===== src/rtl/lstm_arb_pkg.sv =====
// Shared types and defaults for the LSTM gate-operand delay-pipe arbiter.
// Latency: n/a (package only).
// Backpressure: n/a (package only).
//
// Contents: default pipeline depth and requester count, and the tag
// record {valid, id} that travels alongside each data word.
package lstm_arb_pkg;

    localparam int DELAY_ARB_DEFAULT_DEPTH   = 4;
    localparam int DELAY_ARB_DEFAULT_REQ     = 4;
    localparam int DELAY_ARB_DEFAULT_ID_BITS = $clog2(DELAY_ARB_DEFAULT_REQ);

    // Tag record for the default requester count. The top level builds the
    // same {valid, id} layout at its own ID width, so non-default NUM_REQ
    // builds keep the identical bit ordering.
    typedef struct packed {
        logic                                 valid;
        logic [DELAY_ARB_DEFAULT_ID_BITS-1:0] id;
    } arb_tag_t;

endpackage


===== src/rtl/delay_FIFO.sv =====
// Fixed-latency shift pipeline: every word advances one stage per clock.
// Latency: NUM_DELAY_CYCLE cycles from data_in to data_out.
// Backpressure: none; the pipeline shifts unconditionally every cycle.
//
// Ports: clock, reset (sync, active-high, clears every stage),
//        data_in  [INPUT_BITS_NUM-1:0] word entering stage 0,
//        data_out [INPUT_BITS_NUM-1:0] word leaving the last stage.
module delay_FIFO #(
    parameter int INPUT_BITS_NUM  = 16,
    parameter int NUM_DELAY_CYCLE = 4
) (
    input  logic                      clock,
    input  logic                      reset,
    input  logic [INPUT_BITS_NUM-1:0] data_in,
    output logic [INPUT_BITS_NUM-1:0] data_out
);

    logic [INPUT_BITS_NUM-1:0] stage [NUM_DELAY_CYCLE];

    always_ff @(posedge clock) begin
        if (reset) begin
            for (int i = 0; i < NUM_DELAY_CYCLE; i++) begin
                stage[i] <= '0;
            end
        end else begin
            stage[0] <= data_in;
            for (int i = 1; i < NUM_DELAY_CYCLE; i++) begin
                stage[i] <= stage[i-1];
            end
        end
    end

    assign data_out = stage[NUM_DELAY_CYCLE-1];

endmodule


===== src/rtl/rr_grant.sv =====
// Grant select for the delay-pipe arbiter: one-hot pick among valid requesters.
// Latency: combinational grant; priority pointer updates at the accept edge.
// Backpressure: hold or reset suppresses every grant for that cycle.
//
// Build option: DELAY_ARB_RR_EN defined -> round-robin starting at rr_ptr;
//               undefined -> fixed priority, lowest index wins (no pointer,
//               so the clock port only exists in the round-robin build).
// Ports: clock (RR build only), reset, hold, req_valid[NUM_REQ],
//        grant[NUM_REQ] one-hot, grant_id[ID_BITS] index of the set bit.
module rr_grant
    import lstm_arb_pkg::*;
#(
    parameter int NUM_REQ = DELAY_ARB_DEFAULT_REQ,
    parameter int ID_BITS = $clog2(NUM_REQ)
) (
`ifdef DELAY_ARB_RR_EN
    input  logic               clock,
`endif
    input  logic               reset,
    input  logic               hold,
    input  logic [NUM_REQ-1:0] req_valid,
    output logic [NUM_REQ-1:0] grant,
    output logic [ID_BITS-1:0] grant_id
);

    logic enable;
    logic found;

    // No grant in a reset cycle: whatever would be accepted is discarded anyway.
    assign enable = !reset && !hold;

`ifdef DELAY_ARB_RR_EN
    localparam logic [ID_BITS:0]   REQ_W   = (ID_BITS+1)'(NUM_REQ);
    localparam logic [ID_BITS-1:0] LAST_ID = ID_BITS'(NUM_REQ - 1);

    logic [ID_BITS-1:0] rr_ptr;
    logic [ID_BITS:0]   cand;

    // Scan NUM_REQ positions starting at rr_ptr; the one-bit-wider sum plus a
    // single conditional subtract gives the modulo without needing a power of two.
    always_comb begin
        grant    = '0;
        grant_id = '0;
        found    = 1'b0;
        cand     = '0;
        for (int k = 0; k < NUM_REQ; k++) begin
            cand = {1'b0, rr_ptr} + (ID_BITS+1)'(k);
            if (cand >= REQ_W) begin
                cand = cand - REQ_W;
            end
            if (enable && !found && req_valid[cand[ID_BITS-1:0]]) begin
                found    = 1'b1;
                grant_id = cand[ID_BITS-1:0];
            end
        end
        if (found) begin
            grant[grant_id] = 1'b1;
        end
    end

    // Pointer moves just past the winner so it gets lowest priority next time.
    always_ff @(posedge clock) begin
        if (reset) begin
            rr_ptr <= '0;
        end else if (found) begin
            rr_ptr <= (grant_id == LAST_ID) ? '0 : grant_id + ID_BITS'(1);
        end
    end
`else
    // Descending scan so the last match written is the lowest index.
    always_comb begin
        grant    = '0;
        grant_id = '0;
        found    = 1'b0;
        for (int i = NUM_REQ - 1; i >= 0; i--) begin
            if (enable && req_valid[i]) begin
                found    = 1'b1;
                grant_id = ID_BITS'(i);
            end
        end
        if (found) begin
            grant[grant_id] = 1'b1;
        end
    end
`endif

endmodule


===== src/rtl/delay_pipe_arbiter.sv =====
// Shares one fixed-latency delay pipeline among NUM_REQ requesters, tagging each word with its owner.
// Latency: word accepted in cycle t leaves with resp_valid in cycle t+NUM_DELAY_CYCLE.
// Backpressure: none downstream (consumer must always take resp_valid); hold blocks grants only.
//
// Build option: DELAY_ARB_RR_EN selects round-robin grant (else fixed priority, lowest index).
// Ports: clock, reset (sync, active-high), hold, req_valid[NUM_REQ],
//        req_data[NUM_REQ*W] (requester i at [i*W +: W]), req_ready[NUM_REQ] one-hot,
//        resp_valid, resp_id[ID_BITS], resp_data[W], in_flight[CNT_BITS], busy.
module delay_pipe_arbiter
    import lstm_arb_pkg::*;
#(
    parameter int INPUT_BITS_NUM  = 16,
    parameter int NUM_DELAY_CYCLE = DELAY_ARB_DEFAULT_DEPTH,
    parameter int NUM_REQ         = DELAY_ARB_DEFAULT_REQ,
    parameter int ID_BITS         = $clog2(NUM_REQ),
    parameter int CNT_BITS        = $clog2(NUM_DELAY_CYCLE + 1)
) (
    input  logic                              clock,
    input  logic                              reset,
    input  logic                              hold,
    input  logic [NUM_REQ-1:0]                req_valid,
    input  logic [NUM_REQ*INPUT_BITS_NUM-1:0] req_data,
    output logic [NUM_REQ-1:0]                req_ready,
    output logic                              resp_valid,
    output logic [ID_BITS-1:0]                resp_id,
    output logic [INPUT_BITS_NUM-1:0]         resp_data,
    output logic [CNT_BITS-1:0]               in_flight,
    output logic                              busy
);

    // Same {valid, id} layout as arb_tag_t, sized for this instance's NUM_REQ.
    typedef struct packed {
        logic               valid;
        logic [ID_BITS-1:0] id;
    } tag_t;

    logic [NUM_REQ-1:0]        grant;
    logic [ID_BITS-1:0]        grant_id;
    logic                      accept;
    logic [INPUT_BITS_NUM-1:0] pipe_in_data;
    logic [INPUT_BITS_NUM-1:0] pipe_out_data;
    tag_t                      tag_in;
    tag_t                      tag_out;

    rr_grant #(
        .NUM_REQ (NUM_REQ),
        .ID_BITS (ID_BITS)
    ) u_grant (
`ifdef DELAY_ARB_RR_EN
        .clock     (clock),
`endif
        .reset     (reset),
        .hold      (hold),
        .req_valid (req_valid),
        .grant     (grant),
        .grant_id  (grant_id)
    );

    assign req_ready = grant;
    assign accept    = |(req_valid & grant);

    // Non-accept cycles push zero data so bubbles reach the output as zero.
    always_comb begin
        pipe_in_data = '0;
        for (int i = 0; i < NUM_REQ; i++) begin
            if (grant[i] && req_valid[i]) begin
                pipe_in_data = req_data[i*INPUT_BITS_NUM +: INPUT_BITS_NUM];
            end
        end
    end

    always_comb begin
        tag_in = '0;
        if (accept) begin
            tag_in.valid = 1'b1;
            tag_in.id    = grant_id;
        end
    end

    delay_FIFO #(
        .INPUT_BITS_NUM  (INPUT_BITS_NUM),
        .NUM_DELAY_CYCLE (NUM_DELAY_CYCLE)
    ) u_data_pipe (
        .clock    (clock),
        .reset    (reset),
        .data_in  (pipe_in_data),
        .data_out (pipe_out_data)
    );

    delay_FIFO #(
        .INPUT_BITS_NUM  (ID_BITS + 1),
        .NUM_DELAY_CYCLE (NUM_DELAY_CYCLE)
    ) u_tag_pipe (
        .clock    (clock),
        .reset    (reset),
        .data_in  (tag_in),
        .data_out (tag_out)
    );

    // At most NUM_DELAY_CYCLE words can be in the pipe, so the counter never wraps.
    always_ff @(posedge clock) begin
        if (reset) begin
            in_flight <= '0;
        end else begin
            case ({accept, tag_out.valid})
                2'b10:   in_flight <= in_flight + CNT_BITS'(1);
                2'b01:   in_flight <= in_flight - CNT_BITS'(1);
                default: in_flight <= in_flight;
            endcase
        end
    end

    assign resp_valid = tag_out.valid;
    assign resp_id    = tag_out.id;
    assign resp_data  = pipe_out_data;
    assign busy       = (in_flight != '0);

endmodule

===== config.mk =====
export PLATFORM = ihp-sg13g2
export DESIGN_NAME = delay_pipe_arbiter
export DESIGN_NICKNAME = d
export VERILOG_FILES = /design/src/rtl/lstm_arb_pkg.sv /design/src/rtl/delay_FIFO.sv /design/src/rtl/rr_grant.sv /design/src/rtl/delay_pipe_arbiter.sv
export SDC_FILE = /design/constraint.sdc
export NUM_CORES = 1
export LEC_CHECK = 0
export BUFFER_PORTS_ARGS = -buffer_cell sg13g2_buf_1
export CAP_MARGIN = 20
export CORE_ASPECT_RATIO = 0.75
export CORE_MARGIN = 20
export CORE_UTILIZATION = 51
export DETAILED_ROUTE_END_ITERATION = 10
export PLACE_DENSITY = 0.85
export SLEW_MARGIN = 20
export SYNTH_ARGS = -nofsm -noshare
export SYNTH_HDL_FRONTEND = slang
export SYNTH_SLANG_ARGS = --single-unit

===== constraint.sdc =====
create_clock -name clock -period 1.1 [get_ports clock]
set_input_delay 0.11 -clock clock [delete_from_list [all_inputs] [get_ports clock]]
set_output_delay 0.11 -clock clock [all_outputs]
set_load 0.05 [all_outputs]

==> reports/qor.csv, run 1 <==
metric,value,unit
maxcap violations,0,
Tot Pwr,6.11,mW
# Taps,0,
library cells used by synthesis,21,
Post-DRT Antenna Nets,0,
GRT Overall Usage,0.0706,
number of global-route vias before repair,2589,
Syn Area/Cell,21.3,um^2
Root Driver,buf_4,
"Cell Area, Synth",0.00566,mm^2
CTS Buf Count,17,
"Seq/Total Area, Yosys",0.684,
fmax,961,MHz
critical path endpoint category,register,
Initial Util,0.536,
endpoints failing setup,0,
Nets,570,
Metal4 wire length,231,um
status,"complete, but fails checks",
min Tclk post-route,1.04,ns
Setup WS pre-CTS,-0.0295,ns
Clock transition at path regs,0.03,ns
Seq cells post-synth,79,
first-pass GRT wire length,16600,um
GPL Wtd Cong,0.630,
Residual DRC,0,
chip height,131,um
Wirelength per Cell,21.0,um
RSZ-0062 raised after global routing,false,
worst vdd ir,5.73,mV
pins over their slew limit,0,
relative slew slack,0.909,
CTS tree,done,
antenna diode count,0,
via count,2388,
Worst Path Required,1.30,ns
LEAKAGE,221,nW
largest net degree at the start of global routing,17,
GR Overflow Total,0,
wl on Metal2,5870,um
Power Density,771,mW/mm^2
fin worst setup slack,0.0592,ns
worst-path maximum fanout,6,
final hold vios,0,
Register Area,0.00387,mm^2
Initial DRC Count,125,
Ports,98,
Placeable Area,0.0106,mm^2
failing checks,fanout limit,
Setup Skew,0.00314,ns
synth-to-layout area growth,40.1,%
final worst-path cycle share,0.946,
initial antenna violation count,0,
Post-Syn Instances,266,
Bufs on Longest Clock Path,2,
DP HPWL,7970,um
worst skew pair latency,0.32,ns
crit path launch type,input port,
Hold Crit Class,input port to register,
Crit path arrival time,1.25,ns
vias per inst,4.80,
die area,0.0212,mm^2
htree depth,4,
Die W,162,um
top sig layer,Metal4,
Port Buffers,97,
clk sink count,79,
Multi-input gate area,0.00163,mm^2
share of cells above drive strength 1,0.0522,
Yosys warning count,1,
Rows,23,
WL final,10500,um
WL Metal3,4370,um
Worst Setup Path Type,input port to register,
post-CTS setup repair buffer count,0,
Worst R2R Setup Slack,0.36,ns
fillers,436,
slew of the pin with the lowest slew margin,0.228,ns
max-fanout violation count,1,
first drt pass iteration count,5,
[state kept, by name, summed over array words and instances (netlist names)]
signal             flops
u_data_pipe.stage     64
in_flight              3
u_tag_pipe.stage      12
[kinds of logic after synthesis]
| family | Yosys count | share of synthesized area |
|---|---|---|
| DFF | 79 | 0.684 |
| AOI/OAI and AO/OA | 33 | 0.0579 |
| other | 1 | 0.00128 |
| and+or+nand+nor | 129 | 0.213 |
| xor gates and xnor gates | 1 | 0.00257 |
| muxes | 4 | 0.0128 |
| buffers and inverters | 19 | 0.0282 |
[final cells by class]
type                    instances  share of cell area
repair buffers                154               0.183
clock buffers                  17              0.0495
inverters                       1            0.000687
flip-flops and latches         79               0.488
multi-input cells             167               0.205
tie cells                      79              0.0723
clock inverters                 1            0.000687
[worst paths after layout]
check	startpoint	to	cells after the start
min reg2reg	u_tag_pipe.stage[0][2]	u_tag_pipe.stage[1][2]	1
max	reset	u_data_pipe.stage[0][2]	7
max reg2reg	in_flight[0]	in_flight[2]	4
min	req_data[13]	u_data_pipe.stage[0][13]	4
[layout by cell type, fill, tap and decap left out, types with 4 or more instances in the layout]
cell / count
dlygate4sd3_1: 30
buf_8: 19
nand2_1: 18
nor2b_1: 59
nand3b_1: 17
mux2_1: 4
nand2b_1: 20
dfrbpq_1: 79
a22oi_1: 16
tiehi: 79
buf_1: 117
a21oi_1: 17
nor2_1: 7
[synthesized netlist by cell type]
| library cell | n | area share |
|---|---|---|
| dfrbpq_1 | 79 | 0.68 |
| nor2b_1 | 59 | 0.095 |
| nand2b_1 | 20 | 0.032 |
| nand2_1 | 18 | 0.023 |
| a21oi_1 | 17 | 0.027 |
| nand3b_1 | 17 | 0.038 |
| a22oi_1 | 16 | 0.031 |
| buf_1 | 16 | 0.021 |
| nor2_1 | 7 | 0.0090 |
| mux2_1 | 4 | 0.013 |
| and2_1 | 2 | 0.0032 |
| nor3_1 | 2 | 0.0032 |
| and3_1 | 1 | 0.0022 |
| buf_4 | 1 | 0.0026 |
| buf_8 | 1 | 0.0042 |
| inv_1 | 1 | 0.00096 |
| nor4_1 | 1 | 0.0019 |
| nor4_2 | 1 | 0.0038 |
| or2_1 | 1 | 0.0016 |
| tiehi | 1 | 0.0013 |
| xnor2_1 | 1 | 0.0026 |
[worst max-delay path, cell delays in order]
cell and delay, ns:
buf_1 0.09, or2_1 0.16, nor4_2 0.21, buf_2 0.17
a22oi_1 0.08, dlygate4sd3_1 0.39, nand2b_1 0.04
[per-stage QoR]
stage                     std cells  hold slack, ns  area (um^2)  TNS (ns)  utilization
after global placement          450           0.248         7030         0        0.666
final                           498          0.0342         7930         0        0.751
after global routing            498          0.0253         7930         0        0.751
after detailed placement        450           0.248         7030   -0.0315        0.666
after floorplan                 344           0.238         6230         0            -
after CTS                       498          0.0200         7920         0        0.750
[routing by layer]
metal / vias up / GRT usage
Metal5: - / 0
Metal4: 0 / 0
Metal2: 1019 / 0.184
Metal3: 40 / 0.108
Metal1: 1329 / -
[what timing repair did]
item / CTS / global route
hold buffers: 30 / 0
endpoints found under the hold margin: 15 / 0
gates resized for setup: 0 / 2
endpoints found under the setup margin: 0 / 6
[power breakdown]
group	switching (mW)	internal [mW]	total [mW]
logic	0.189	0.173	0.362
clock network	0.656	1.09	1.75
registers	0.0131	3.98	4.00
(Power assumes the default switching activity.)
==> inputs of run 2 (changes only) <==
- PLACE_DENSITY: 0.85 -> 0.81
==> run 2 against run 1 <==
  * Maximum frequency shrank 0.21%
  * Cell area increased by 1.2%
  * Flip-flop and latch count did not move
  * Highest routed layer unchanged
  * Clock skew up 0.00073 ns
  * Power increased by 0.53%
  * Wire length grew 2.3%
  * Global-route usage fell by 0.070 points
  * The flow still finishes with violations (fanout limit)
  * Core utilization grew 0.93 points
==> reports/qor.csv, run 2 (same netlist as run 1, synthesis figures left out) <==
metric,value,unit,change
Worst Path Required,1.30,ns,about the same
Cells after DPL,449,,was 450
maxcap violations,0,,unchanged
Bufs on Longest Clock Path,2,,unchanged
critical path endpoint category,register,,unchanged
final worst-path cycle share,0.948,,was 0.946
switching share of power,0.143,,was 0.141
Crit path arrival time,1.25,ns,about the same
logic gate share of total power,0.061,,was 0.059
status,"complete, but fails checks",,unchanged
worst-path maximum fanout,8,,was 6
hold slack,0.0247,ns,was 0.0342 ns
Ports,98,,unchanged
CTS Buf Count,17,,unchanged
initial antenna violation count,0,,unchanged
vias per inst,4.76,,was 4.80
post-CTS setup repair buffer count,0,,unchanged
share of cells above drive strength 1,0.0703,,was 0.0522
chip height,131,um,unchanged
"most common cell after layout, fill and taps aside",buf_1,,unchanged
Metal4 wire length,214,um,was 231 um
die area,0.0212,mm^2,unchanged
worst skew pair latency,0.32,ns,about the same
Int Pwr,5.26,mW,was 5.25 mW
GPL Wtd Cong,0.620,,was 0.630
Nets,570,,unchanged
Power Density,765,mW/mm^2,was 771 mW/mm^2
relative slew slack,0.907,,was 0.909
antenna diode count,0,,unchanged
Initial Util,0.536,,unchanged
clock power share,0.288,,was 0.287
final hold vios,0,,unchanged
LEAKAGE,217,nW,was 221 nW
clk sink count,79,,unchanged
Port Buffers,97,,unchanged
Rows,23,,unchanged
Largest Register,u_data_pipe.stage,,unchanged
Hold Crit Class,input port to register,,unchanged
Residual DRC,0,,unchanged
worst vdd ir,10.4,mV,was 5.73 mV
failing checks,fanout limit,,unchanged
"commonest non-fill, non-tap cells in the layout","buf_1 (109), dfrbpq_1 (79), tiehi (79)",,"was buf_1 (117), dfrbpq_1 (79), tiehi (79)"
Clock transition at path regs,0.03,ns,about the same
htree depth,4,,unchanged
Placeable Area,0.0106,mm^2,unchanged
slew of the pin with the lowest slew margin,0.233,ns,was 0.228 ns
GR Overflow Total,0,,unchanged
Root Driver,buf_4,,unchanged
Wirelength per Cell,21.5,um,was 21.0 um
WL Metal3,4550,um,was 4370 um
final non-filler cell total,498,,unchanged
WL final,10700,um,was 10500 um
pins over their slew limit,0,,unchanged
Die W,162,um,unchanged
DP HPWL,7910,um,was 7970 um
crit path launch type,input port,,unchanged
Initial DRC Count,129,,was 125
largest net degree at the start of global routing,17,,unchanged
fmax,959,MHz,was 961 MHz
# Taps,0,,unchanged
wl on Metal2,5940,um,was 5870 um
GRT Overall Usage,0.0699,,was 0.0706
CTS tree,done,,unchanged
endpoints failing setup,0,,unchanged
via count,2371,,was 2388
RSZ-0062 raised after global routing,false,,unchanged
max-fanout violation count,1,,unchanged
Post-DRT Antenna Nets,0,,unchanged
min Tclk post-route,1.04,ns,about the same
synth-to-layout area growth,41.8,%,was 40.1%
P_sw,0.879,mW,was 0.859 mW
Post-Route Setup TNS,0,ns,unchanged
Reg power frac,0.651,,was 0.654
number of global-route vias before repair,2508,,was 2589
fin util,0.760,,was 0.751
Worst Setup Path Type,input port to register,,unchanged
Setup Skew,0.00387,ns,was 0.00314 ns
first drt pass iteration count,4,,was 5
top sig layer,Metal4,,unchanged
Regs by FF count,"u_data_pipe.stage: 64 flops, u_tag_pipe.stage: 12 flops, in_flight: 3 flops",,unchanged
number of flip-flops in the largest register,64,,unchanged
first-pass GRT wire length,16500,um,was 16600 um
-- run 2: changes by cell type in the layout (fill, tap and decap cells not counted), sizes merged --
cell         previous run  this run
dlygate4sd2             0         1
buf                   141       140
-- run 2: area by class of cell --
| class | count | area [um^2] |
|---|---|---|
| Tie cell | 79 | 573 |
| Sequential cell | 79 | 3870 |
| Clock inverter | 1 | 5.44 |
| Clock buffer | 17 | 392 |
| Multi-Input combinational cell | 167 | 1630 |
| Inverter | 1 | 5.44 |
| Fill cell | 420 | 2530 |
| Timing Repair Buffer | 154 | 1540 |
-- run 2: metal layers --
metal   vias to the layer above  GRT usage
Metal1                     1326          -
Metal2                     1015      0.183
Metal3                       30      0.106
Metal4                        0          0
Metal5                        -          0
-- run 2: timing repair --
item                                    in CTS  in global routing
hold buffers                                31                  0
endpoints found under the hold margin       17                  0
resized for setup                            0                  6
endpoints found under the setup margin       0                 12
-- run 2: final timing paths --
check | start | endpoint | slack, ns | depth (start not counted)
hold reg to reg | u_data_pipe.stage[1][10] | u_data_pipe.stage[2][10] | 0.26 | 1
setup reg to reg | in_flight[1] | in_flight[2] | 0.31 | 4
hold / removal | req_data[48] | u_data_pipe.stage[0][0] | 0.02 | 3
setup / recovery | reset | u_data_pipe.stage[0][9] | 0.06 | 7
-- run 2: metrics by stage --
step                      area, um^2  power, mW  setup WS [ns]
after floorplan                 6230       4.22         0.0126
after global placement          7110       4.34         0.0802
after detailed placement        7110       4.35         0.0425
after CTS                       8010       6.17         0.0130
after global routing            8020       6.32        0.00317
final                           8020       6.14         0.0571
-- run 2: power groups by stage --
stage	Combinational, mW	Clock (mW)	Sequential, mW
finish	0.377	1.77	4.00
global route	0.410	1.91	4.00
CTS	0.363	1.81	3.99
detailed placement	0.315	0	4.03
global placement	0.306	0	4.03
floorplan	0.172	0	4.05
-- run 2: worst max-delay path, stage by stage --
cell and delay [ns]:
buf_1 0.09, or2_1 0.14, buf_1 0.14, buf_1 0.18, a21oi_1 0.08, nand2b_1 0.11, dlygate4sd3_1 0.39
==> inputs of run 3 (changes only) <==
- BUFFER_PORTS_ARGS: -buffer_cell sg13g2_buf_1 -> not set
- CELL_PAD_IN_SITES_DETAIL_PLACEMENT: not set -> 0
- CELL_PAD_IN_SITES_GLOBAL_PLACEMENT: not set -> 1
- CORE_UTILIZATION: 51 -> 49
- DONT_BUFFER_PORTS: not set -> 1
- PLACE_DENSITY: 0.81 -> not set
- PLACE_DENSITY_LB_ADDON: not set -> 0.1
==> run 3 against run 2 <==
  * The run still ends with fanout limit unresolved
  * Combinational power is 13% lower
  * Core utilization is 1.9 points lower
  * Maximum frequency is 3.6% higher
  * Count of clock-buffer cells in the layout stayed put
  * Sequential share of layout area is 0.29 points higher
  * Sequential power hardly changed
  * Clock skew is 0.0011 ns lower
  * Wire length is 0.35% lower
  * First-iteration DRC count is 12% lower
  * Final cell count is 10% lower
  * Worst hold slack worse by 0.015 ns
  * Die area is 2.9% higher
  * Highest routed layer unchanged
==> reports/qor.csv, run 3 (same netlist as run 1, synthesis figures left out) <==
metric,value,unit,change
Bufs on Longest Clock Path,2,,unchanged
fmax,994,MHz,was 959 MHz
WL final,10700,um,about the same
status,"complete, but fails checks",,unchanged
htree depth,4,,unchanged
logic gate share of total power,0.054,,was 0.061
GR Overflow Total,0,,unchanged
Placeable Area,0.0108,mm^2,was 0.0106 mm^2
pins over their slew limit,0,,unchanged
vias per inst,4.86,,was 4.76
endpoints failing setup,0,,unchanged
P_sw,0.843,mW,was 0.879 mW
critical path endpoint category,register,,unchanged
GPL Wtd Cong,0.613,,was 0.620
clk sink count,79,,unchanged
Resize count post-CTS,0,,unchanged
maxcap violations,0,,unchanged
Setup Skew,0.00280,ns,was 0.00387 ns
fin worst setup slack,0.0936,ns,was 0.0571 ns
via count,2178,,was 2371
max-fanout violation count,1,,unchanged
dpl cell area,0.00619,mm^2,was 0.00711 mm^2
min Tclk post-route,1.01,ns,was 1.04 ns
Tot Pwr,6.11,mW,was 6.14 mW
CTS Buf Count,17,,unchanged
Initial DRC Count,114,,was 129
"commonest non-fill, non-tap cells in the layout","dlygate4sd3_1 (82), dfrbpq_1 (79), tiehi (79)",,"was buf_1 (109), dfrbpq_1 (79), tiehi (79)"
Power Density,766,mW/mm^2,was 765 mW/mm^2
final instance area,0.00798,mm^2,was 0.00802 mm^2
crit path launch type,input port,,unchanged
Crit path arrival time,1.21,ns,was 1.25 ns
Wirelength per Cell,23.8,um,was 21.5 um
relative slew slack,0.900,,was 0.907
first drt pass iteration count,4,,unchanged
largest net degree at the start of global routing,44,,was 17
Cells after DPL,341,,was 449
final worst-path cycle share,0.915,,was 0.948
initial antenna violation count,0,,unchanged
slew of the pin with the lowest slew margin,0.251,ns,was 0.233 ns
Int Pwr,5.26,mW,about the same
Nets,520,,was 570
Worst Setup Path Type,input port to register,,unchanged
Rows,23,,unchanged
RSZ-0062 raised after global routing,false,,unchanged
first-pass GRT wire length,16100,um,was 16500 um
GRT Overall Usage,0.0683,,was 0.0699
Residual DRC,0,,unchanged
Initial Util,0.525,,was 0.536
post-CTS setup repair buffer count,0,,unchanged
Setup WS pre-CTS,0.139,ns,was 0.0425 ns
Port Buffers,0,,was 97
Reg power frac,0.656,,was 0.651
failing checks,fanout limit,,unchanged
share of cells above drive strength 1,0.0469,,was 0.0703
chip height,133,um,was 131 um
Hold Crit Class,input port to register,,unchanged
clock power share,0.290,,was 0.288
synth-to-layout area growth,41.0,%,was 41.8%
Clock transition at path regs,0.03,ns,about the same
number of flip-flops in the largest register,64,,unchanged
"most common cell after layout, fill and taps aside",dlygate4sd3_1,,was buf_1
die area,0.0218,mm^2,was 0.0212 mm^2
Worst Path Required,1.30,ns,about the same
LEAKAGE,239,nW,was 217 nW
Ports,98,,unchanged
final non-filler cell total,448,,was 498
Regs by FF count,"u_data_pipe.stage: 64 flops, u_tag_pipe.stage: 12 flops, in_flight: 3 flops",,unchanged
worst-path maximum fanout,22,,was 8
Post-Route Setup TNS,0,ns,unchanged
Root Driver,buf_4,,unchanged
DP HPWL,6510,um,was 7910 um
Die W,164,um,was 162 um
number of global-route vias before repair,2290,,was 2508
antenna diode count,0,,unchanged
CTS tree,done,,unchanged
final hold vios,0,,unchanged
hold_buf cts,82,,was 31
Post-DRT Antenna Nets,0,,unchanged
# Taps,0,,unchanged
worst vdd ir,17.0,mV,was 10.4 mV
worst skew pair latency,0.32,ns,about the same
switching share of power,0.138,,was 0.143
Largest Register,u_data_pipe.stage,,unchanged
run 3: cell count changes in the layout (fill, tap and decap cells not counted):
cell           delta
buf_4             -1
buf_1            -89
and3_2            -1
dlygate4sd2_1     -1
and3_1            +1
nand2b_2          -1
buf_8             -8
buf_2             -3
dlygate4sd3_1    +52
nand2b_1          +1
run 3: power groups by stage:
stage	clock [mW]	combinational, mW	sequential [mW]
global placement	0	0.173	4.04
detailed placement	0	0.175	4.04
global route	1.93	0.357	4.01
CTS	1.82	0.311	4.00
floorplan	0	0.172	4.05
finish	1.77	0.328	4.01
run 3: metrics by stage:
step	util	hold slack, ns
after floorplan	-	0.238
after detailed placement	0.575	0.180
after global placement	0.575	0.183
final	0.741	0.00952
after global routing	0.741	0.00852
after CTS	0.736	0.00103
run 3: path summary, 6_finish.rpt:
| path | startpoint | to | slack (ns) | cells past startpoint |
|---|---|---|---|---|
| max | reset | u_data_pipe.stage[0][4] | 0.09 | 6 |
| min | req_valid[0] | u_data_pipe.stage[0][3] | 0.01 | 3 |
| max reg2reg | u_tag_pipe.stage[1][2] | u_tag_pipe.stage[2][2] | 0.34 | 2 |
| min reg2reg | u_data_pipe.stage[0][14] | u_data_pipe.stage[1][14] | 0.26 | 1 |
run 3: metal layers:
| metal | wire, um | track usage | up-vias |
|---|---|---|---|
| Metal5 | 0 | 0 | - |
| Metal4 | 404 | 0 | 0 |
| Metal3 | 4420 | 0.104 | 64 |
| Metal2 | 5850 | 0.177 | 893 |
| Metal1 | - | - | 1221 |
run 3: critical path: stages:
cell and delay (ns):
or2_1 0.12, nor4_2 0.20, buf_1 0.22, a22oi_1 0.11
dlygate4sd3_1 0.40, nand2b_1 0.05
run 3: layout make-up:
cell class / instances / area [um^2]
sequential: 79 / 3870
clock inverter: 1 / 5.44
clock buffer: 17 / 392
timing repair buffer: 104 / 1500
multi-input combinational: 167 / 1630
tie: 79 / 573
fill: 440 / 2790
inverter: 1 / 5.44
